This run uses the ASAP7 PDK with modified .lib files. The gates' delay, capacitance and power values were changed, so the results differ from those of the original ASAP7. The other PDK files (.lef, .gds, wire RC) are unchanged.

File: src/rtl/ifu_fetch_queue.sv
`default_nettype none
// ============================================================================
// Module      : ifu_fetch_queue
// Description : Instruction fetch unit with a pipelined, in-order memory
//               request port. Up to MAX_OUT fetches can be in flight.
//               Returned instructions and their PCs are buffered in a
//               DEPTH-entry FIFO that feeds decode. A redirect flushes the
//               buffer and squashes stale responses while they are still in
//               flight, so the new stream can start without waiting for the
//               old one to drain.
//               Optional macro IFU_FETCH_QUEUE_PERF_EN adds the wrapping
//               counters perf_fetched and perf_dropped.
// Revision    : 1.0 - initial release
// ============================================================================
module ifu_fetch_queue #(
  parameter int              PC_W     = 64,
  parameter int              INST_W   = 32,
  parameter logic [PC_W-1:0] RESET_PC = PC_W'(64'h8000_0000),
  parameter int              DEPTH    = 4,
  parameter int              MAX_OUT  = 2
) (
  input  logic                      clock,
  input  logic                      reset,
  input  logic                      stall,
  input  logic                      redirect_valid,
  input  logic [PC_W-1:0]           redirect_pc,
  output logic                      req_valid,
  input  logic                      req_ready,
  output logic [PC_W-1:0]           req_addr,
  input  logic                      rsp_valid,
  input  logic [INST_W-1:0]         rsp_data,
  output logic                      out_valid,
  input  logic                      out_ready,
  output logic [PC_W-1:0]           out_pc,
  output logic [INST_W-1:0]         out_inst,
  output logic [$clog2(DEPTH):0]    buf_count
`ifdef IFU_FETCH_QUEUE_PERF_EN
  ,
  output logic [31:0]               perf_fetched,
  output logic [31:0]               perf_dropped
`endif
);

  localparam int              c_cnt_w = $clog2(DEPTH) + 1;
  localparam int              c_out_w = $clog2(MAX_OUT) + 1;
  localparam int              c_buf_iw = $clog2(DEPTH);
  localparam int              c_ifl_iw = (MAX_OUT > 1) ? $clog2(MAX_OUT) : 1;
  localparam int              c_sum_w  = ((c_cnt_w > c_out_w) ? c_cnt_w : c_out_w) + 1;
  localparam logic [PC_W-1:0] c_step   = PC_W'(INST_W / 8);

  // Fetch PC and in-flight bookkeeping. r_out counts every request still
  // owed a response. r_drop counts how many of those belong to a squashed
  // stream and must be thrown away when they return.
  logic [PC_W-1:0]     r_pc;
  logic [c_out_w-1:0]  r_out;
  logic [c_out_w-1:0]  r_drop;

  // PCs of live (non-squashed) in-flight requests, in issue order
  logic [PC_W-1:0]     r_ifl_pc [MAX_OUT];
  logic [c_ifl_iw-1:0] r_ifl_wr;
  logic [c_ifl_iw-1:0] r_ifl_rd;

  // Instruction buffer towards decode
  logic [PC_W-1:0]     r_buf_pc   [DEPTH];
  logic [INST_W-1:0]   r_buf_inst [DEPTH];
  logic [c_buf_iw-1:0] r_wr;
  logic [c_buf_iw-1:0] r_rd;
  logic [c_cnt_w-1:0]  r_count;

  logic [c_out_w-1:0]  w_live;
  logic [c_sum_w-1:0]  w_credit;
  logic                w_req_valid;
  logic                w_req_fire;
  logic                w_rsp;
  logic                w_rsp_drop;
  logic                w_rsp_keep;
  logic                w_out_valid;
  logic                w_pop;
  logic                w_push;

  // In-flight PC FIFO pointer advance; a single-entry FIFO never moves
  function automatic logic [c_ifl_iw-1:0] ifl_next(input logic [c_ifl_iw-1:0] p);
    if (MAX_OUT == 1) return '0;
    else              return p + 1'b1;
  endfunction

  // Credit only counts live requests: squashed responses never land in the
  // buffer, so they do not need a reserved slot.
  assign w_live      = r_out - r_drop;
  assign w_credit    = c_sum_w'(r_count) + c_sum_w'(w_live);
  assign w_req_valid = ~reset & ~stall & ~redirect_valid
                     & (r_out < c_out_w'(MAX_OUT))
                     & (w_credit < c_sum_w'(DEPTH));
  assign w_req_fire  = w_req_valid & req_ready;

  // Responses with nothing outstanding are strays (e.g. after reset)
  assign w_rsp       = rsp_valid & (r_out != '0);
  assign w_rsp_drop  = w_rsp & (r_drop != '0);
  assign w_rsp_keep  = w_rsp & (r_drop == '0);

  assign w_out_valid = (r_count != '0) & ~redirect_valid;
  assign w_pop       = w_out_valid & out_ready;
  assign w_push      = w_rsp_keep & ~redirect_valid;

  assign req_valid   = w_req_valid;
  assign req_addr    = r_pc;
  assign out_valid   = w_out_valid;
  assign out_pc      = r_buf_pc[r_rd];
  assign out_inst    = r_buf_inst[r_rd];
  assign buf_count   = r_count;

  // Control state: PC, outstanding/drop counters, FIFO pointers and occupancy
  always_ff @(posedge clock or posedge reset) begin
    if (reset) begin
      r_pc     <= RESET_PC;
      r_out    <= '0;
      r_drop   <= '0;
      r_ifl_wr <= '0;
      r_ifl_rd <= '0;
      r_wr     <= '0;
      r_rd     <= '0;
      r_count  <= '0;
    end else if (redirect_valid) begin
      // Everything still owed after this cycle belongs to the old stream
      r_pc     <= redirect_pc;
      r_out    <= r_out - c_out_w'(w_rsp);
      r_drop   <= r_out - c_out_w'(w_rsp);
      r_ifl_wr <= '0;
      r_ifl_rd <= '0;
      r_wr     <= '0;
      r_rd     <= '0;
      r_count  <= '0;
    end else begin
      if (w_req_fire) begin
        r_pc     <= r_pc + c_step;
        r_ifl_wr <= ifl_next(r_ifl_wr);
      end
      if (w_rsp_keep) begin
        r_ifl_rd <= ifl_next(r_ifl_rd);
      end
      if (w_rsp_drop) begin
        r_drop <= r_drop - 1'b1;
      end
      r_out <= r_out + c_out_w'(w_req_fire) - c_out_w'(w_rsp);
      if (w_push) begin
        r_wr <= r_wr + 1'b1;
      end
      if (w_pop) begin
        r_rd <= r_rd + 1'b1;
      end
      r_count <= r_count + c_cnt_w'(w_push) - c_cnt_w'(w_pop);
    end
  end

  // Payload storage; contents are only meaningful under the valid pointers
  always_ff @(posedge clock) begin
    if (w_req_fire) begin
      r_ifl_pc[r_ifl_wr] <= r_pc;
    end
    if (w_push) begin
      r_buf_pc[r_wr]   <= r_ifl_pc[r_ifl_rd];
      r_buf_inst[r_wr] <= rsp_data;
    end
  end

`ifdef IFU_FETCH_QUEUE_PERF_EN
  logic [31:0] r_perf_fetched;
  logic [31:0] r_perf_dropped;

  // Count buffered instructions and squashed responses (incl. the one
  // arriving in a redirect cycle)
  always_ff @(posedge clock or posedge reset) begin
    if (reset) begin
      r_perf_fetched <= '0;
      r_perf_dropped <= '0;
    end else begin
      if (w_push) begin
        r_perf_fetched <= r_perf_fetched + 32'd1;
      end
      if (w_rsp & (redirect_valid | (r_drop != '0))) begin
        r_perf_dropped <= r_perf_dropped + 32'd1;
      end
    end
  end

  assign perf_fetched = r_perf_fetched;
  assign perf_dropped = r_perf_dropped;
`endif

endmodule
`default_nettype wire

File: config.mk
export PLATFORM = asap7
export DESIGN_NAME = ifu_fetch_queue
export DESIGN_NICKNAME = d
export VERILOG_FILES = /design/src/rtl/ifu_fetch_queue.sv
export SDC_FILE = /design/constraint.sdc
export NUM_CORES = 1
export LEC_CHECK = 0
export BC_NLDM_LIB_FILES = /design/modified/asap7sc7p5t_AO_RVT_FF_nldm_211120.lib /design/modified/asap7sc7p5t_INVBUF_RVT_FF_nldm_220122.lib /design/modified/asap7sc7p5t_OA_RVT_FF_nldm_211120.lib /design/modified/asap7sc7p5t_SIMPLE_RVT_FF_nldm_211120.lib /design/modified/asap7sc7p5t_SEQ_RVT_FF_nldm_220123.lib
export BUFFER_PORTS_ARGS = -buffer_cell BUFx2_ASAP7_75t_R
export CAP_MARGIN = 20
export CORE_MARGIN = 1
export CORE_UTILIZATION = 39
export CORNER = BC
export CTS_CLUSTER_DIAMETER = 15
export DETAILED_ROUTE_END_ITERATION = 6
export PLACE_DENSITY = 0.58
export SKIP_CTS_REPAIR_TIMING = 1
export SYNTH_ARGS = -nofsm -noshare
export SYNTH_HDL_FRONTEND = slang
export SYNTH_SLANG_ARGS = --single-unit
export TNS_END_PERCENT = 10
File: constraint.sdc
# times in ps, capacitances in fF
create_clock -name clock -period 1270 [get_ports clock]
set_input_delay 381 -clock clock [delete_from_list [all_inputs] [get_ports clock]]
set_output_delay 381 -clock clock [all_outputs]
set_load 2 [all_outputs]
File: asap7_excerpts/config.mk
# Some lines of asap7/config.mk
# The design's config.mk overrides what is set with ?=.
export DONT_USE_CELLS          = *x1p*_ASAP7* *xp*_ASAP7*
export DONT_USE_CELLS          += SDF* ICG*
export IO_PLACER_H             ?= M4
export IO_PLACER_V             ?= M5
export MIN_ROUTING_LAYER       ?= M2
export MIN_CLK_ROUTING_LAYER   ?= M4
export MAX_ROUTING_LAYER       ?= M7
File: asap7_excerpts/tech.lef
# Some lines of asap7/lef/asap7_tech_1x_201209.lef
LAYER M2
  TYPE ROUTING ;
  DIRECTION HORIZONTAL ;
  WIDTH 0.018 ;
  PITCH 0.045 0.036 ;
END M2
LAYER M3
  TYPE ROUTING ;
  DIRECTION VERTICAL ;
  PITCH 0.036 ;
  WIDTH 0.018 ;
END M3
LAYER M4
  TYPE ROUTING ;
  DIRECTION HORIZONTAL ;
  PITCH 0.048 ;
  WIDTH 0.024 ;
END M4
LAYER M5
  TYPE ROUTING ;
  DIRECTION VERTICAL ;
  PITCH 0.048 ;
  WIDTH 0.024 ;
END M5
LAYER M6
  TYPE ROUTING ;
  DIRECTION HORIZONTAL ;
  PITCH 0.064 ;
  WIDTH 0.032 ;
END M6
LAYER M7
  TYPE ROUTING ;
  DIRECTION VERTICAL ;
  PITCH 0.064 ;
  WIDTH 0.032 ;
  TYPE ROUTING ;
  DIRECTION VERTICAL ;
END M7
# Some lines of asap7/lef/asap7sc7p5t_28_R_1x_220121a.lef
SITE asap7sc7p5t
  CLASS CORE ;
  SIZE 0.054 BY 0.270 ;
END asap7sc7p5t
File: asap7_excerpts/setRC.tcl
# Some lines of asap7/setRC.tcl
# Resistance in kohm and capacitance in fF, per um of wire. Final timing uses extracted values instead.
set_layer_rc -layer M2 -resistance 4.62311E-02 -capacitance 1.84542E-01
set_layer_rc -layer M3 -resistance 3.63251E-02 -capacitance 1.53955E-01
set_layer_rc -layer M4 -resistance 2.03083E-02 -capacitance 1.89434E-01
set_layer_rc -layer M5 -resistance 1.93005E-02 -capacitance 1.71593E-01
set_layer_rc -layer M6 -resistance 1.18619E-02 -capacitance 1.76146E-01
set_layer_rc -layer M7 -resistance 1.25311E-02 -capacitance 1.47030E-01
set_wire_rc -signal -resistance 3.23151E-02 -capacitance 1.73323E-01
set_wire_rc -clock -resistance 5.13971E-02 -capacitance 1.44549E-01
File: asap7_excerpts/modified/cells.lib
/* modified .lib (not the original values) */
/* An excerpt, not the whole library; the values are the modified ones that the flow read. It holds,
   for a selection of cell families, the type with the most total area after synthesis of the first
   run. It also covers part of the worst setup path after layout of the first run. Delay tables are
   given for some arcs of that path, cut to the rows and columns near its slews and loads. The other
   tables are samples, cut to their first index points. Units and nominal conditions, the same in
   each file, are given once. Other cells, attributes and tables are omitted. */
/* /design/modified/asap7sc7p5t_AO_RVT_FF_nldm_211120.lib (modified) */
library (asap7sc7p5t_AO_RVT_FF_nldm_211120) {
  delay_model : table_lookup;
  capacitive_load_unit (1,ff);
  leakage_power_unit : "1pW";
  time_unit : "1ps";
  voltage_unit : "1V";
  nom_voltage : 0.77;
  lu_table_template (delay_template_7x7_x1) {
    variable_1 : input_net_transition;
    variable_2 : total_output_net_capacitance;
  }
  power_lut_template (power_template_7x7_x1) {
    variable_1 : input_transition_time;
    variable_2 : total_output_net_capacitance;
  }
  cell (AO21x1_ASAP7_75t_R) {
    area : 0.08748;
    leakage_power () {
      value : 55.7703;
    }
    pin (Y) {
      direction : output;
      function : "(A1 * A2) + (B)";
      timing () {
        related_pin : "A1";
        timing_sense : positive_unate;
        timing_type : combinational;
        cell_rise (delay_template_7x7_x1) {
          index_1 ("5, 10");
          index_2 ("0.72, 1.44");
          values ( \
            "14.0283, 16.6162", \
            "15.0271, 17.6193" \
          );
        }
      }
      internal_power () {
        related_pin : "B";
        when : "(!A1 * !A2)";
        rise_power (power_template_7x7_x1) {
          index_1 ("5, 10");
          index_2 ("0.72, 1.44, 2.88");
          values ( \
            "0.124563, 0.130423, 0.135505", \
            "0.118582, 0.123404, 0.128664" \
          );
        }
      }
    }
    pin (A1) {
      direction : input;
      capacitance : 0.545607;
    }
    pin (A2) {
      direction : input;
      capacitance : 0.558072;
    }
    pin (B) {
      direction : input;
      capacitance : 0.558327;
    }
  }
}
/* /design/modified/asap7sc7p5t_INVBUF_RVT_FF_nldm_220122.lib (modified) */
library (asap7sc7p5t_INVBUF_RVT_FF_nldm_211120) {
  lu_table_template (delay_template_7x7_x1) {
    variable_1 : input_net_transition;
    variable_2 : total_output_net_capacitance;
  }
  cell (BUFx2_ASAP7_75t_R) {
    area : 0.0729;
    leakage_power () {
      value : 75.6714;
    }
    pin (Y) {
      direction : output;
      function : "A";
      timing () {
        related_pin : "A";
        timing_sense : positive_unate;
        timing_type : combinational;
        cell_rise (delay_template_7x7_x1) {
          index_1 ("10, 20, 40");
          index_2 ("1.44, 2.88");
          values ( \
            "15.3813, 17.8496", \
            "18.3052, 20.7582", \
            "22.2749, 24.8069" \
          );
        }
        cell_fall (delay_template_7x7_x1) {
          index_1 ("5, 10, 20");
          index_2 ("2.88, 5.76");
          values ( \
            "16.6979, 20.7805", \
            "18.4523, 22.5035", \
            "21.806, 25.8601" \
          );
        }
      }
    }
    pin (A) {
      direction : input;
      capacitance : 0.571272;
    }
  }
  cell (INVx1_ASAP7_75t_R) {
    area : 0.04374;
    leakage_power () {
      value : 34.8993;
    }
    pin (Y) {
      direction : output;
      function : "!A";
      timing () {
        related_pin : "A";
        timing_sense : negative_unate;
        timing_type : combinational;
        cell_rise (delay_template_7x7_x1) {
          index_1 ("5, 10, 20");
          index_2 ("5.76, 11.52, 23.04");
          values ( \
            "18.3138, 33.2749, 63.1717", \
            "19.9859, 34.9168, 64.7274", \
            "23.4411, 38.3246, 68.0657" \
          );
        }
      }
    }
    pin (A) {
      direction : input;
      capacitance : 0.683716;
    }
  }
}
/* /design/modified/asap7sc7p5t_OA_RVT_FF_nldm_211120.lib (modified) */
library (asap7sc7p5t_OA_RVT_FF_nldm_211120) {
  lu_table_template (delay_template_7x7_x1) {
    variable_1 : input_net_transition;
    variable_2 : total_output_net_capacitance;
  }
  cell (OA21x2_ASAP7_75t_R) {
    area : 0.10206;
    leakage_power () {
      value : 78.1394;
    }
    pin (Y) {
      direction : output;
      function : "(A1 * B) + (A2 * B)";
      timing () {
        related_pin : "A1";
        timing_sense : positive_unate;
        timing_type : combinational;
        cell_rise (delay_template_7x7_x1) {
          index_1 ("5, 10, 20");
          index_2 ("1.44, 2.88, 5.76");
          values ( \
            "21.1453, 24.5666, 30.427", \
            "23.1212, 26.5433, 32.3991", \
            "26.9093, 30.2962, 36.1401" \
          );
        }
      }
    }
    pin (A1) {
      direction : input;
      capacitance : 0.680193;
    }
    pin (A2) {
      direction : input;
      capacitance : 0.713339;
    }
    pin (B) {
      direction : input;
      capacitance : 0.699953;
    }
  }
}
/* /design/modified/asap7sc7p5t_SIMPLE_RVT_FF_nldm_211120.lib (modified) */
library (asap7sc7p5t_SIMPLE_RVT_FF_nldm_250407) {
  lu_table_template (delay_template_7x7) {
    variable_1 : input_net_transition;
    variable_2 : total_output_net_capacitance;
  }
  power_lut_template (power_template_7x7) {
    variable_1 : input_transition_time;
    variable_2 : total_output_net_capacitance;
  }
  cell (AND4x1_ASAP7_75t_R) {
    area : 0.10206;
    cell_leakage_power : 59.632;
    leakage_power () {
      value : 59.632;
    }
    pin (Y) {
      direction : output;
      function : "(A * B * C * D)";
      timing () {
        related_pin : "B";
        timing_sense : positive_unate;
        timing_type : combinational;
        cell_rise (delay_template_7x7) {
          index_1 ("20, 40, 80");
          index_2 ("0.72, 1.44, 2.88");
          values ( \
            "24.1455, 27.1404, 32.166", \
            "27.3719, 30.453, 35.5865", \
            "32.1979, 35.3468, 40.5296" \
          );
        }
      }
    }
    pin (A) {
      direction : input;
      capacitance : 0.578679;
    }
    pin (B) {
      direction : input;
      capacitance : 0.540196;
    }
    pin (C) {
      direction : input;
      capacitance : 0.538658;
    }
    pin (D) {
      direction : input;
      capacitance : 0.554449;
    }
  }
  cell (AND5x1_ASAP7_75t_R) {
    area : 0.11664;
    pin (Y) {
      direction : output;
      function : "(A * B * C * D * E)";
      timing () {
        related_pin : "C";
        timing_sense : positive_unate;
        timing_type : combinational;
        cell_rise (delay_template_7x7) {
          index_1 ("80, 160, 320");
          index_2 ("5.76, 11.52");
          values ( \
            "53.5356, 70.391", \
            "59.7796, 76.6542", \
            "68.5791, 85.7192" \
          );
        }
      }
    }
    pin (A) {
      direction : input;
      capacitance : 0.497887;
    }
    pin (B) {
      direction : input;
      capacitance : 0.458514;
    }
    pin (C) {
      direction : input;
      capacitance : 0.457271;
    }
    pin (D) {
      direction : input;
      capacitance : 0.456988;
    }
    pin (E) {
      direction : input;
      capacitance : 0.493156;
    }
  }
  cell (FAx1_ASAP7_75t_R) {
    area : 0.20412;
    cell_leakage_power : 110.527;
    leakage_power () {
      value : 110.527;
    }
    pin (CON) {
      direction : output;
      function : "(!A * !B) + (!A * !CI) + (!B * !CI)";
      timing () {
        related_pin : "A";
        timing_sense : negative_unate;
        timing_type : combinational;
        cell_rise (delay_template_7x7) {
          index_1 ("5, 10");
          index_2 ("0.72, 1.44, 2.88");
          values ( \
            "17.8385, 22.639, 32.1344", \
            "19.5585, 24.3751, 33.8987" \
          );
        }
      }
    }
    pin (SN) {
      direction : output;
      function : "(A * B * !CI) + (A * !B * CI) + (!A * B * CI) + (!A * !B * !CI)";
    }
    pin (A) {
      direction : input;
      capacitance : 2.26804;
    }
    pin (B) {
      direction : input;
      capacitance : 2.4886;
    }
    pin (CI) {
      direction : input;
      capacitance : 1.83293;
    }
  }
  cell (NAND2x1_ASAP7_75t_R) {
    area : 0.08748;
    cell_leakage_power : 54.7671;
    leakage_power () {
      value : 54.7671;
    }
    pin (Y) {
      direction : output;
      function : "(!A) + (!B)";
      timing () {
        related_pin : "A";
        timing_sense : negative_unate;
        timing_type : combinational;
        cell_rise (delay_template_7x7) {
          index_1 ("5, 10, 20");
          index_2 ("0.72, 1.44");
          values ( \
            "8.53043, 10.7329", \
            "10.3334, 12.549", \
            "13.5237, 16.16" \
          );
        }
      }
    }
    pin (A) {
      direction : input;
      capacitance : 0.927923;
    }
    pin (B) {
      direction : input;
      capacitance : 0.929273;
    }
  }
  cell (NOR2x1_ASAP7_75t_R) {
    area : 0.08748;
    cell_leakage_power : 36.2396;
    leakage_power () {
      value : 36.2396;
    }
    pin (Y) {
      direction : output;
      function : "(!A * !B)";
      timing () {
        related_pin : "A";
        timing_sense : negative_unate;
        timing_type : combinational;
        cell_rise (delay_template_7x7) {
          index_1 ("5, 10");
          index_2 ("0.72, 1.44, 2.88");
          values ( \
            "8.78647, 11.2328, 16.0174", \
            "10.3647, 12.8891, 17.6977" \
          );
        }
      }
      internal_power () {
        related_pin : "B";
        rise_power (power_template_7x7) {
          index_1 ("5, 10, 20");
          index_2 ("0.72, 1.44, 2.88");
          values ( \
            "0.996549, 1.01958, 1.0381", \
            "0.970943, 0.990042, 1.01521", \
            "0.966418, 0.976109, 0.992161" \
          );
        }
      }
    }
    pin (A) {
      direction : input;
      capacitance : 1.3618;
    }
    pin (B) {
      direction : input;
      capacitance : 1.38024;
    }
  }
  cell (OR2x2_ASAP7_75t_R) {
    area : 0.08748;
    cell_leakage_power : 66.2154;
    leakage_power () {
      value : 66.2154;
    }
    pin (Y) {
      direction : output;
      function : "(A) + (B)";
      timing () {
        related_pin : "A";
        timing_sense : positive_unate;
        timing_type : combinational;
        cell_rise (delay_template_7x7) {
          index_1 ("5, 10, 20");
          index_2 ("1.44, 2.88, 5.76");
          values ( \
            "25.2821, 29.451, 36.8002", \
            "28.0446, 32.2027, 39.5655", \
            "33.251, 37.409, 44.7523" \
          );
        }
      }
    }
    pin (A) {
      direction : input;
      capacitance : 0.614307;
    }
    pin (B) {
      direction : input;
      capacitance : 0.612085;
    }
  }
  cell (TIEHIx1_ASAP7_75t_R) {
    area : 0.04374;
    cell_leakage_power : 0.570798;
    leakage_power () {
      value : 0.570798;
    }
    pin (H) {
      direction : output;
      function : "1";
    }
  }
  cell (XNOR2x2_ASAP7_75t_R) {
    area : 0.16038;
    cell_leakage_power : 120.405;
    leakage_power () {
      value : 120.405;
    }
    pin (Y) {
      direction : output;
      function : "(A * B) + (!A * !B)";
      timing () {
        related_pin : "A";
        timing_sense : non_unate;
        timing_type : combinational;
        cell_rise (delay_template_7x7) {
          index_1 ("5, 10");
          index_2 ("1.44, 2.88, 5.76");
          values ( \
            "22.8088, 25.303, 29.7809", \
            "24.0798, 26.5799, 31.0532" \
          );
        }
      }
    }
    pin (A) {
      direction : input;
      capacitance : 1.24458;
    }
    pin (B) {
      direction : input;
      capacitance : 1.16649;
    }
  }
}
/* /design/modified/asap7sc7p5t_SEQ_RVT_FF_nldm_220123.lib (modified) */
library (asap7sc7p5t_SEQ_RVT_FF_nldm_220123) {
  lu_table_template (delay_template_7x7) {
    variable_1 : input_net_transition;
    variable_2 : total_output_net_capacitance;
  }
  power_lut_template (passive_power_template_7x1) {
    variable_1 : input_transition_time;
  }
  cell (DFFHQNx1_ASAP7_75t_R) {
    area : 0.2916;
    leakage_power () {
      value : 106.996;
    }
    pin (QN) {
      direction : output;
      function : "IQN";
      timing () {
        related_pin : "CLK";
        timing_sense : non_unate;
        timing_type : rising_edge;
        cell_rise (delay_template_7x7) {
          index_1 ("5, 10");
          index_2 ("0.72, 1.44");
          values ( \
            "32.7423, 35.9736", \
            "34.268, 37.4607" \
          );
        }
      }
    }
    pin (CLK) {
      direction : input;
      capacitance : 0.475029;
      internal_power () {
        when : "(!D * !QN)";
        fall_power (passive_power_template_7x1) {
          index_1 ("5, 10");
          values ( \
            "0.985416, 0.977462" \
          );
        }
      }
    }
    pin (D) {
      direction : input;
      capacitance : 0.565429;
    }
    ff (IQN,IQNN) {
      clocked_on : "CLK";
      next_state : "!D";
    }
  }
}
(results with the modified .lib)
# After elaboration in Yosys (flattened, before gate mapping)
# Memory sizes are Yosys's and may differ from the RTL's.
# Cells that the tools add are included.
# word_totals
ff_bits,77
ramBits,512
inputBits,103
out_inout_bits,165
elab_cells,67
n_memories,3
# memory_table
name,words,word_bits,read_ports,rd_clocked_by_memory_dff,write_ports,line,source
r_buf_pc,4,64,1,0,1,64,logic [PC_W-1:0] r_buf_pc [DEPTH];
r_buf_inst,4,32,1,0,1,65,logic [INST_W-1:0] r_buf_inst [DEPTH];
r_ifl_pc,2,64,1,0,1,59,logic [PC_W-1:0] r_ifl_pc [MAX_OUT];
# classes
n_addsub,13
magnitude_cmp,2
n_mux,18
bitwise,14
n_reduce_logical,9
# op_table
op,count
$mux 64,2
$add 64x3->64 const B,1
$mux 2,7
$reduce_bool 2->1,7
$and 1x1->1,11
$mux 1,8
$add 2x1->2 const B,2
$add 3x2->4,1
$lt 4x3->1 const B,1
$sub 2x1->2,2
$add 3x1->3,1
$mux 3,1
$not 1->1,3
$reduce_bool 3->1,1
$sub 3x1->3,1
$add 1x1->1 const B,2
$add 2x1->2,1
$logic_not 2->1,1
$lt 2x2->1 const B,1
$sub 2x1->2 const B,1
$sub 2x2->2,1

# Logic depth before layout (Yosys ltp)
# Gate-level depths: netlist of the first run.
# logic_depth
depth_word,9
depth_mapped,10
mapped_depth_nobuf,8

# Least setup slack after synthesis of the first run
# No wires, ideal clock.
# synth_path
path_kind,in2out
start,in reset
end,out req_valid
arrival_time_ps,614.2
required_ps,889.0
path_slack_ps,274.8
stages,3
n_path_buf,0
cell_sequence,INVx1 > AND5x1 > AND4x1
# synth_via
elab_chain_len,5
# synth_lines
element,line,source
start: declaration,23,"input logic reset,"
$not 1->1,91,assign w_req_valid = ~reset & ~stall & ~redirect_valid
$and 1x1->1 (2 in a row),91,
$and 1x1->1,92,& (r_out < c_out_w'(MAX_OUT))
$and 1x1->1,93,& (w_credit < c_sum_w'(DEPTH));
end: declaration,27,"output logic req_valid,"
# No other way between the ends.

# Final worst setup path of the first run
# layout_path
start,in redirect_valid
end,out req_valid
# layout_via
elab_chain_len,4
# layout_lines
element,line,source
start: declaration,25,"input logic redirect_valid,"
$not 1->1,91,
$and 1x1->1,91,
$and 1x1->1,92,
$and 1x1->1,93,
# No other way between the ends.

# Cells and area after synthesis of the first run, for the excerpt's cell types
# synth_cell_usage
cell_type,count,area_um2
DFFHQNx1,512,149.299
AO21x1,562,49.164
NOR2x1,412,36.042
NAND2x1,296,25.894
OA21x2,195,19.902
BUFx2,227,16.548
INVx1,256,11.197
OR2x2,110,9.623
AND4x1,21,2.143
XNOR2x2,10,1.604
AND5x1,9,1.050
FAx1,1,0.204
TIEHIx1,1,0.044
other types (25),476,74.781
total,3088,397.495

# Cell delays on the worst setup path of the routed design of the first run
# With extracted wires. A load is pins plus wire; the timer also models wire resistance, so a delay can differ from the table's value at that load.
# layout_path_start
path_kind,in2out
input_arrival_ps,381.0
# layout_arcs
cell_type,arc,edge_in_out,wire_delay_in_ps,input_slew_ps,fanout,load_cap_fF,arc_delay_ps
BUFx2,A to Y,fall to fall,0.1,0.2,3,3.60,15.8
INVx1,A to Y,fall to rise,0.7,13.9,19,16.43,47.0
AND5x1,C to Y,rise to rise,3.5,105.0,3,2.98,47.2
AND4x1,B to Y,rise to rise,0.4,27.5,1,1.62,28.9
BUFx2,A to Y,rise to rise,0.4,17.5,1,2.34,18.9
# layout_capture
arrival_time_ps,544.2
required_ps,889.0
path_slack_ps,344.8

(results with the modified .lib)
==> results of run 1 <==
## worst max-delay path: cells and delay by family
kind	cells	cell delay (ps)
and+or+nand+nor	2	76
buffers and inverters	3	82
## layer usage
layer	up-vias	wire (microns)	global-route usage, %
M1	10500	-	-
M3	1224	3952	16.45
M7	-	0	0
M5	0	170	1.300
M4	175	712	1.933
M6	0	0	0
M2	14840	4112	24.58
## final cells by class
class | instances | area [sq um]
inverters | 256 | 11.26
repair buffers | 291 | 23.08
multi-input cells | 2008 | 190.9
tie cells | 77 | 3.368
flip-flops and latches | 589 | 178.5
fillers | 5308 | 577.5
clock buffers | 48 | 12.64
clock inverters | 8 | 0.6707
well taps | 293 | 8.544
## registers in the layout, indices dropped and copies added (netlist names)
register	cells
buf_count	3
r_buf_inst	128
r_buf_pc	256
r_drop	2
r_ifl_pc	128
r_ifl_rd	1
r_ifl_wr	1
r_out	2
r_rd	2
r_wr	2
req_addr	64
## power groups by stage
stage	Combinational [uW]	Sequential, uW	Clock [uW]
global route	1220	1420	735
floorplan	881	1430	0
finish	1170	1410	705
detailed placement	1160	1440	0
CTS	1170	1410	715
global placement	1160	1440	0
## kinds of logic after synthesis
kind of cell	after synthesis	synth area share (%)
AO/OA/AOI/OAI	1038	25.91
AND/OR/NAND/NOR	959	21.51
flip-flops	589	44.90
buffers and inverters	490	7.215
XOR/XNOR	10	0.4035
adder cells (fa/ha/maj)	1	0.05135
other	1	0.01100
## path summary, 6_finish.rpt
check / from / to / slack [ps] / depth (start not counted)
max: redirect_valid / req_valid / 345 / 5
min: r_ifl_pc[0][12] / r_ifl_pc[0][12] / 49 / 2
max reg2reg: req_addr[5] / req_addr[46] / 705 / 6
min reg2reg: r_ifl_pc[0][12] / r_ifl_pc[0][12] / 49 / 2
max in group asynchronous: reset / req_addr[31] / 840 / 3
min in group asynchronous: reset / req_addr[18] / 308 / 2
## cells in the final DEF (no fill, tap or decap), types with 20 or more instances in the layout
| cell type | synthesis | final |
|---|---|---|
| AND4x1 | 21 | 21 |
| AO21x1 | 562 | 562 |
| AO221x1 | 20 | 20 |
| AO32x1 | 29 | 29 |
| BUFx16f | 0 | 35 |
| BUFx2 | 227 | 270 |
| DFFASRHQNx1 | 77 | 77 |
| DFFHQNx1 | 512 | 512 |
| INVx1 | 256 | 253 |
| NAND2x1 | 296 | 296 |
| NOR2x1 | 412 | 412 |
| OA211x2 | 103 | 103 |
| OA21x2 | 195 | 195 |
| OAI21x1 | 111 | 111 |
| OR2x2 | 110 | 110 |
| OR3x1 | 39 | 38 |
| OR4x1 | 25 | 25 |
| TIEHIx1 | 1 | 77 |
## stage by stage
stage	hold slack, ps	util, %	instances	setup WS, ps	total power [uW]
finish	48.99	42.62	3570	344.8	3281
global route	49.52	42.62	3570	337.4	3372
CTS	49.07	42.53	3567	344.9	3292
detailed placement	48.44	41.20	3511	345.7	2607
global placement	48.57	41.17	3510	345.5	2604
floorplan	47.52	-	3164	274.8	2312
==> metrics, run 1 <==
CP startpoint kind=input pin; Placeable Area=1006 sq um; H-tree levels=1; DR vias=26740; first-pass GRT wire length=13.35 mm; I/O Pins=268; Final Cycle Share=72.85%; final net count=3358; Post-DRT Antenna Nets=0; top_reg_cell synth=DFFHQNx1; routed length per instance=2.506 microns; Area growth syn-to-layout=7.915%; Commonest cells post-synth=562 x AO21x1, 512 x DFFHQNx1, 412 x NOR2x1, 296 x NAND2x1, 256 x INVx1; first-pass iteration count of the detailed router=4; DRC Markers=0; post-synth top area share=37.56%; Vias/cell=7.490; crit-path max cell delay=47 ps; pwr/cell area=7648 nW/um^2; clk sinks=589; Slowest cell on crit path=AND5x1; FMAX=1081 MHz; fin. max-slew vios=0; combinational share of power=35.5%; Sw Share=25.14%; Setup-failing EPs final=0; Die H=33.93 microns; diodes inserted=0; Starting Density=39.49%; worst-path fanout max=19; Detailed Place HPWL=5.688 mm; WS Path Type=in -> out; CTS max path bufs=3; Tot GR Track Use=9.016%; Post-Syn Area=397.5 sq um; count leader, synth=AO21x1; Critical Path End Type=output pin; placer congestion estimate=0.5410; Worst Path Required=889 ps; share of post-route cells with drive strength above 1=24.38%; largest cells by area after synthesis=DFFHQNx1 38%, AO21x1 12%, NOR2x1 9.1%; Clk pwr share=21.5%; vias in the first global route=22870; Flop pwr share=43.0%; Reg clk slew, reported paths=15 ps; Static Leak=0.1939 uW; final hold violations=0; largest net degree at the start of global routing=146; Die ar.=1151 sq um; Peak VDD IR=0.002543 V; gr ovfl total=0; Internal=2456 uW; min Tclk post-route=925.3 ps; Worst Skew=9.638 ps; CP arrival=544 ps; HP Class=reg -> reg; most numerous cell on the critical path=BUFx2; outcome=complete, no violations; Gate Count Post-Synth=3088; Root Driver=BUFx8; area leader, netlist=DFFHQNx1; unrepaired setup endpoints after global routing=false; CTS tree=built; max-cap violations=0; Psw=824.9 uW; post-synthesis average cell area=0.1287 sq um; crit path cell chain=BUFx2 > INVx1 > AND5x1 > AND4x1 > BUFx2; CTS Buf Count=31; Rel. slew slack=0.7583%; later-pin clock latency in the skew report=87 ps; DR iter-0 viols=688; Seq/Total Area, Yosys=44.90%; Port Buf Inserts=267; post-route cell area=429.0 sq um; Die Width=33.93 microns; worst-margin pin slew=317.6 ps; placed inst area=414.7 sq um; setup tns final=0 ps; routed wire length=8.948 mm; library cells used by synthesis=38; ys async rst share=13.07%; #FFs+latches synth=589; Rows=117; Ys Warns=1
No activity file was read; power rests on OpenSTA's default activity.
==> run 2: changes to the inputs <==
--- a/config.mk
+++ b/config.mk
@@ -5,6 +5,7 @@
 export SDC_FILE = /design/constraint.sdc
 export NUM_CORES = 1
 export LEC_CHECK = 0
+export ABC_AREA = 1
 export BC_NLDM_LIB_FILES = /design/modified/asap7sc7p5t_AO_RVT_FF_nldm_211120.lib /design/modified/asap7sc7p5t_INVBUF_RVT_FF_nldm_220122.lib /design/modified/asap7sc7p5t_OA_RVT_FF_nldm_211120.lib /design/modified/asap7sc7p5t_SIMPLE_RVT_FF_nldm_211120.lib /design/modified/asap7sc7p5t_SEQ_RVT_FF_nldm_220123.lib
 export BUFFER_PORTS_ARGS = -buffer_cell BUFx2_ASAP7_75t_R
 export CAP_MARGIN = 20
@@ -13,7 +14,7 @@
 export CORNER = BC
 export CTS_CLUSTER_DIAMETER = 15
 export DETAILED_ROUTE_END_ITERATION = 6
-export PLACE_DENSITY = 0.58
+export PLACE_DENSITY = 0.6
 export SKIP_CTS_REPAIR_TIMING = 1
 export SYNTH_ARGS = -nofsm -noshare
 export SYNTH_HDL_FRONTEND = slang
==> constraint.sdc (replaced) <==
# times in ps, capacitances in fF
create_clock -name clock -period 800 [get_ports clock]
set_input_delay 240 -clock clock [delete_from_list [all_inputs] [get_ports clock]]
set_output_delay 240 -clock clock [all_outputs]
set_load 2 [all_outputs]
(results with the modified .lib)
==> run 2 against run 1 <==
  * Count of clock-buffer cells in the layout unchanged
  * Utilization down 1.1 points
  * Global-route usage down 0.32 points
  * Wire length up 3.0%
  * Non-clock buffer count up 9
  * Largest power group unchanged
  * Cell area up 5.7%
  * Sequential power up 75%
  * Combinational power up 56%
  * Die area up 7.7%
  * Via count up 3.0%
  * Synthesized cell count up 8.7%
  * Clock power up 65%
==> metrics, run 2 <==
unrepaired setup endpoints after global routing=false; reg2reg setup slack=352 ps; min Tclk post-route=657.5 ps; combinational share of power=33.3%; Final Cycle Share=82.19%; WP depth=6; largest net degree at the start of global routing=100; CTS max path bufs=3; CTS tree=built; #FFs+latches synth=589; Detailed Place HPWL=6.197 mm; Adder-Cell Fraction of Synth Area=0.04747%; Gate Count Post-Synth=3357; ys async rst share=13.07%; WS Path Type=reg -> out; Placeable Area=1092 sq um; worst-path fanout max=58; DR iter-0 viols=521; main combinational cell family by area after synthesis=simple AND/OR/NAND/NOR gates; HP Class=reg -> reg; Peak VDD IR=0.003921 V; diodes inserted=0; Setup-failing EPs final=0; M4 Wirelength=662 microns; routed length per instance=2.411 microns; DR vias=27540; Root Driver=BUFx8; Commonest cells post-synth=762 x AO21x1, 552 x NOR2x1, 512 x DFFHQNx1, 417 x NAND2x1, 234 x INVx1; Util after Layout=41.51%; CP bufs+invs=3; routed wire length=9.220 mm; FMAX=1521 MHz; Setup crit end=out_inst[2]; Sw Share=26.67%; area leader, netlist=DFFHQNx1; Flop pwr share=45.3%; placer congestion estimate=0.5665; max-cap violations=0; most frequent cells in the layout=762 x AO21x1, 552 x NOR2x1, 512 x DFFHQNx1; Worst Skew=9.402 ps; post-synth top area share=34.72%; Die H=35.21 microns; xor and xnor area share after synthesis=0.9358%; Rows=122; Internal=3995 uW; worst r2r path cells=7; library cells used by synthesis=35; final hold violations=0; DRC Markers=0; Worst Setup SP=r_rd[0]; share of post-route cells with drive strength above 1=16.77%; Largest register FFs=256; largest cells by area after synthesis=DFFHQNx1 35%, AO21x1 16%, NOR2x1 11%; first-pass iteration count of the detailed router=4; crit-path max cell delay=104 ps; H-tree levels=1; M2 WL=4.280 mm; Static Leak=0.2019 uW; R2R Path End=r_ifl_pc[0][43]; Worst Path Required=560 ps; Tot GR Track Use=8.694%; CP arrival=418 ps; Post-Syn Area=430.0 sq um; Reg-to-Reg Start=r_out[0]; Post-DRT Antenna Nets=0; clk sinks=589; Ys Warns=1; outcome=complete, no violations; count leader, synth=AO21x1; Die ar.=1239 sq um; Starting Density=39.37%; final net count=3598; simple-gate portion of the synthesized area=25.52%; Rel. slew slack=3.915%; Largest regs=r_buf_pc x256, r_buf_inst x128, r_ifl_pc x128; setup tns final=0 ps; Die Width=35.21 microns; Largest Register=r_buf_pc; Psw=1453 uW; fin. max-slew vios=0; pwr/cell area=12020 nW/um^2; CP top delay family=buffers and inverters; first-pass GRT wire length=13.84 mm; Critical Path End Type=output pin; # fillers=5527; Reg clk slew, reported paths=15 ps; Vias/cell=7.202; Slowest cell on crit path=DFFASRHQNx1; CP startpoint kind=flop; top_reg_cell synth=DFFHQNx1; Clk pwr share=21.4%; Detail Route M3 WL=4.123 mm; crit path cell chain=INVx3 > BUFx3 > AO21x1 > AO21x1 > NAND2x1 > BUFx2; Area growth syn-to-layout=5.432%; later-pin clock latency in the skew report=86 ps; I/O Pins=268; most numerous cell on the critical path=AO21x1; Compound-Gate Fraction of Synth Area=23.25%; Seq/Total Area, Yosys=41.51%; CTS Buf Count=31; post-synthesis average cell area=0.1281 sq um; commonest non-fill, non-tap cell in the layout=AO21x1; vias in the first global route=24330; gr ovfl total=0; Port Buf Inserts=267; worst-margin pin slew=307.5 ps
run 2: worst min path at each step:
stage | to | slack (ps) | start | cells after the start
6_report | r_out[1] | 42 | r_out[1] | 1
2_1_floorplan | r_out[1] | 40 | r_out[1] | 1
3_5_place_dp | r_out[1] | 42 | r_out[1] | 1
3_3_place_gp | r_out[1] | 42 | r_out[1] | 1
4_1_cts | r_out[1] | 42 | r_out[1] | 1
5_1_grt | r_out[1] | 43 | r_out[1] | 1
run 2: per-stage QoR:
step,instances,hold WS [ps],worst slack [ps],instance area (sq um),total power (uW)
final,3824,42.28,142.5,453.4,5448
after global routing,3824,43.36,119.5,453.4,5602
after CTS,3824,42.24,139.3,453.4,5478
after detailed placement,3767,41.77,164.8,439.1,4345
after global placement,3767,41.82,168.4,439.1,4341
after floorplan,3433,39.74,90.84,433.3,3971
run 2: cell type report:
| class | count | area [sq um] | share of cell area, % |
|---|---|---|---|
| clock inverters | 9 | 1.181 | 0.2605 |
| multi-input cells | 2255 | 214.2 | 47.23 |
| clock buffers | 48 | 13.12 | 2.894 |
| flip-flops and latches | 589 | 178.5 | 39.37 |
| repair buffers | 300 | 23.46 | 5.174 |
| tie cells | 77 | 3.368 | 0.7429 |
| inverters | 240 | 10.69 | 2.357 |
| well taps | 306 | 8.923 | 1.968 |
run 2: power groups by stage:
stage,Clock (uW),Sequential [uW],Combinational [uW]
finish,1160,2470,1820
global route,1210,2490,1910
floorplan,0,2460,1510
global placement,0,2520,1820
detailed placement,0,2520,1820
CTS,1180,2470,1830
run 2: cell families (layout without fill, tap and decap cells):
family,count (synthesis),after routing
simple gates,1173,1173
compound gates,1056,1056
flops,589,589
buf+inv,512,597
xor+xnor,25,25
fa+ha+maj,1,1
other cells,1,77
run 2: per-layer routing:
layer	track usage (%)	vias to the layer above	share of wire, %
M1	-	10960	-
M2	23.28	15380	46
M3	16.31	1066	45
M4	1.899	135	7.2
M5	1.037	0	1.7
M6	0	0	0
M7	0	-	0
==> run 3: changes to the inputs <==
--- a/config.mk
+++ b/config.mk
@@ -5,7 +5,7 @@
 export SDC_FILE = /design/constraint.sdc
 export NUM_CORES = 1
 export LEC_CHECK = 0
-export ABC_AREA = 1
+export ABC_AREA = 0
 export BC_NLDM_LIB_FILES = /design/modified/asap7sc7p5t_AO_RVT_FF_nldm_211120.lib /design/modified/asap7sc7p5t_INVBUF_RVT_FF_nldm_220122.lib /design/modified/asap7sc7p5t_OA_RVT_FF_nldm_211120.lib /design/modified/asap7sc7p5t_SIMPLE_RVT_FF_nldm_211120.lib /design/modified/asap7sc7p5t_SEQ_RVT_FF_nldm_220123.lib
 export BUFFER_PORTS_ARGS = -buffer_cell BUFx2_ASAP7_75t_R
 export CAP_MARGIN = 20
@@ -14,7 +14,7 @@
 export CORNER = BC
 export CTS_CLUSTER_DIAMETER = 15
 export DETAILED_ROUTE_END_ITERATION = 6
-export PLACE_DENSITY = 0.6
+export PLACE_DENSITY = 0.58
 export SKIP_CTS_REPAIR_TIMING = 1
 export SYNTH_ARGS = -nofsm -noshare
 export SYNTH_HDL_FRONTEND = slang
==> constraint.sdc (replaced) <==
# times in ps, capacitances in fF
create_clock -name clock -period 605 [get_ports clock]
set_input_delay 181.5 -clock clock [delete_from_list [all_inputs] [get_ports clock]]
set_output_delay 181.5 -clock clock [all_outputs]
set_load 2 [all_outputs]
(results with the modified .lib)
==> run 3 against run 2 <==
  * Register-to-register slack got worse by 240 ps
  * Count of clock-buffer cells in the layout fell by 2
  * Global-route usage rose by 0.37 points
  * Clock power rose by 28%
  * Utilization rose by 1.4 points
==> metrics, run 3 (same netlist as run 1, synthesis figures left out) <==
Finished Layout Cells=3593; largest net degree at the start of global routing=130; DRC Markers=0; dpl ws=103.1 ps; unrepaired setup endpoints after global routing=false; pwr/cell area=15910 nW/um^2; clk sinks=589; worst-margin pin slew=225.3 ps; hold path cells=2; HP Class=reg -> reg; Root Driver=BUFx8; hold_sp=r_ifl_pc[0][56]; DR iter-0 viols=574; WS Path Type=reg -> out; first-pass iteration count of the detailed router=4; Flop pwr share=43.2%; Die H=33.93 microns; H-tree levels=1; Peak VDD IR=0.005247 V; Largest Register=r_buf_pc; Area growth syn-to-layout=8.598%; setup tns final=0 ps; FMAX=1830 MHz; CP arrival=365 ps; placer congestion estimate=0.5348; Worst Skew=10.70 ps; CTS max path bufs=3; Final WS setup=58.42 ps; Die Width=33.93 microns; Clk pwr share=21.7%; Reg-to-Reg Start=req_addr[9]; Detailed Place HPWL=5.999 mm; worst-path fanout max=43; max-cap violations=0; routed length per instance=2.512 microns; CTS tree=built; outcome=complete, no violations; Largest regs=r_buf_pc x256, r_buf_inst x128, r_ifl_pc x128; Placeable Area=1006 sq um; Internal=5130 uW; Final Cycle Share=90.34%; vias in the first global route=22830; Psw=1736 uW; Largest register FFs=256; reg2reg setup slack=114 ps; final hold violations=0; combinational share of power=35.1%; R2R Path End=req_addr[46]; share of post-route cells with drive strength above 1=24.91%; Rows=117; Post-DRT Antenna Nets=0; Sw Share=25.28%; routed wire length=9.027 mm; Worst Path Required=424 ps; Port Buf Inserts=267; Reg clk slew, reported paths=17 ps; worst r2r path cells=6; Die ar.=1151 sq um; diodes inserted=0; CP startpoint kind=flop; CTS Buf Count=31; Tot GR Track Use=9.063%; Inst Count DP=3537; Vias/cell=7.461; first-pass GRT wire length=13.40 mm; DR vias=26810; Rel. slew slack=29.60%; gr ovfl total=0; Critical Path End Type=output pin; min Tclk post-route=546.6 ps; Setup-failing EPs final=0; fin. max-slew vios=0; commonest non-fill, non-tap cell in the layout=AO21x1; later-pin clock latency in the skew report=87 ps; Starting Density=39.49%; I/O Pins=268; final net count=3381; most frequent cells in the layout=562 x AO21x1, 512 x DFFHQNx1, 412 x NOR2x1; hold endpoint=r_ifl_pc[0][56]; Static Leak=0.1971 uW
-- run 3: changes by cell type in the layout (fill, tap and decap cells not counted), moves of 28 or more --
cell	before	now
AO21x1	762	562
OA21x2	4	195
NOR2x1	552	412
NAND2x1	417	296
OR2x2	1	110
OA211x2	0	103
AO21x2	90	0
NAND3x1	62	1
AND2x2	66	19
AOI21x1	49	4
OR3x1	0	38
AO32x1	1	29
NAND2x2	28	0
-- run 3: through the flow --
stage	area, sq um	hold slack (ps)	utilization, %	power (uW)
after floorplan	400.8	47.52	-	4854
final	431.7	49.02	42.89	6866
after global routing	431.7	50.15	42.89	7056
after detailed placement	418.1	48.42	41.54	5464
after global placement	418.1	48.69	41.54	5460
after CTS	431.7	49.21	42.89	6909
-- run 3: critical path: stages (launching register included) --
cell,delay (ps)
DFFASRHQNx1,91
BUFx3,58
OR2x2,55
OAI21x1,12
AO21x1,24
BUFx2,19
-- run 3: final cells by class --
class	count	area [sq um]
sequential	589	178.5
tie	77	3.368
multi-input combinational	2008	190.9
clock inverter	10	1.094
timing repair buffer	314	25.50
clock buffer	46	12.51
fill	5225	574.8
inverter	256	11.26
tap	293	8.544
-- run 3: worst max-delay path by stage --
stage                       to     from  depth (start not counted)
2_1_floorplan        req_valid    reset                          3
3_3_place_gp   r_ifl_pc[0][15]    reset                          8
3_5_place_dp   r_ifl_pc[0][13]    reset                          8
4_1_cts             out_pc[21]  r_rd[0]                          5
5_1_grt             out_pc[12]  r_rd[0]                          5
6_report            out_pc[12]  r_rd[0]                          5
-- run 3: metal layers --
layer	vias to the layer above	track usage (%)	routed length, microns
M5	0	1.207	155
M3	1267	16.69	3972
M4	164	2.102	787
M1	10550	-	-
M7	-	0	0
M2	14830	24.47	4111
M6	0	0	0
-- run 3: power by group through the flow --
| stage | clock network, uW | registers (uW) | logic (uW) |
|---|---|---|---|
| 2_1_floorplan | 0 | 3000 | 1850 |
| 3_3_place_gp | 0 | 3040 | 2420 |
| 3_5_place_dp | 0 | 3040 | 2420 |
| 4_1_cts | 1510 | 2970 | 2430 |
| 5_1_grt | 1550 | 2980 | 2520 |
| 6_report | 1490 | 2970 | 2410 |
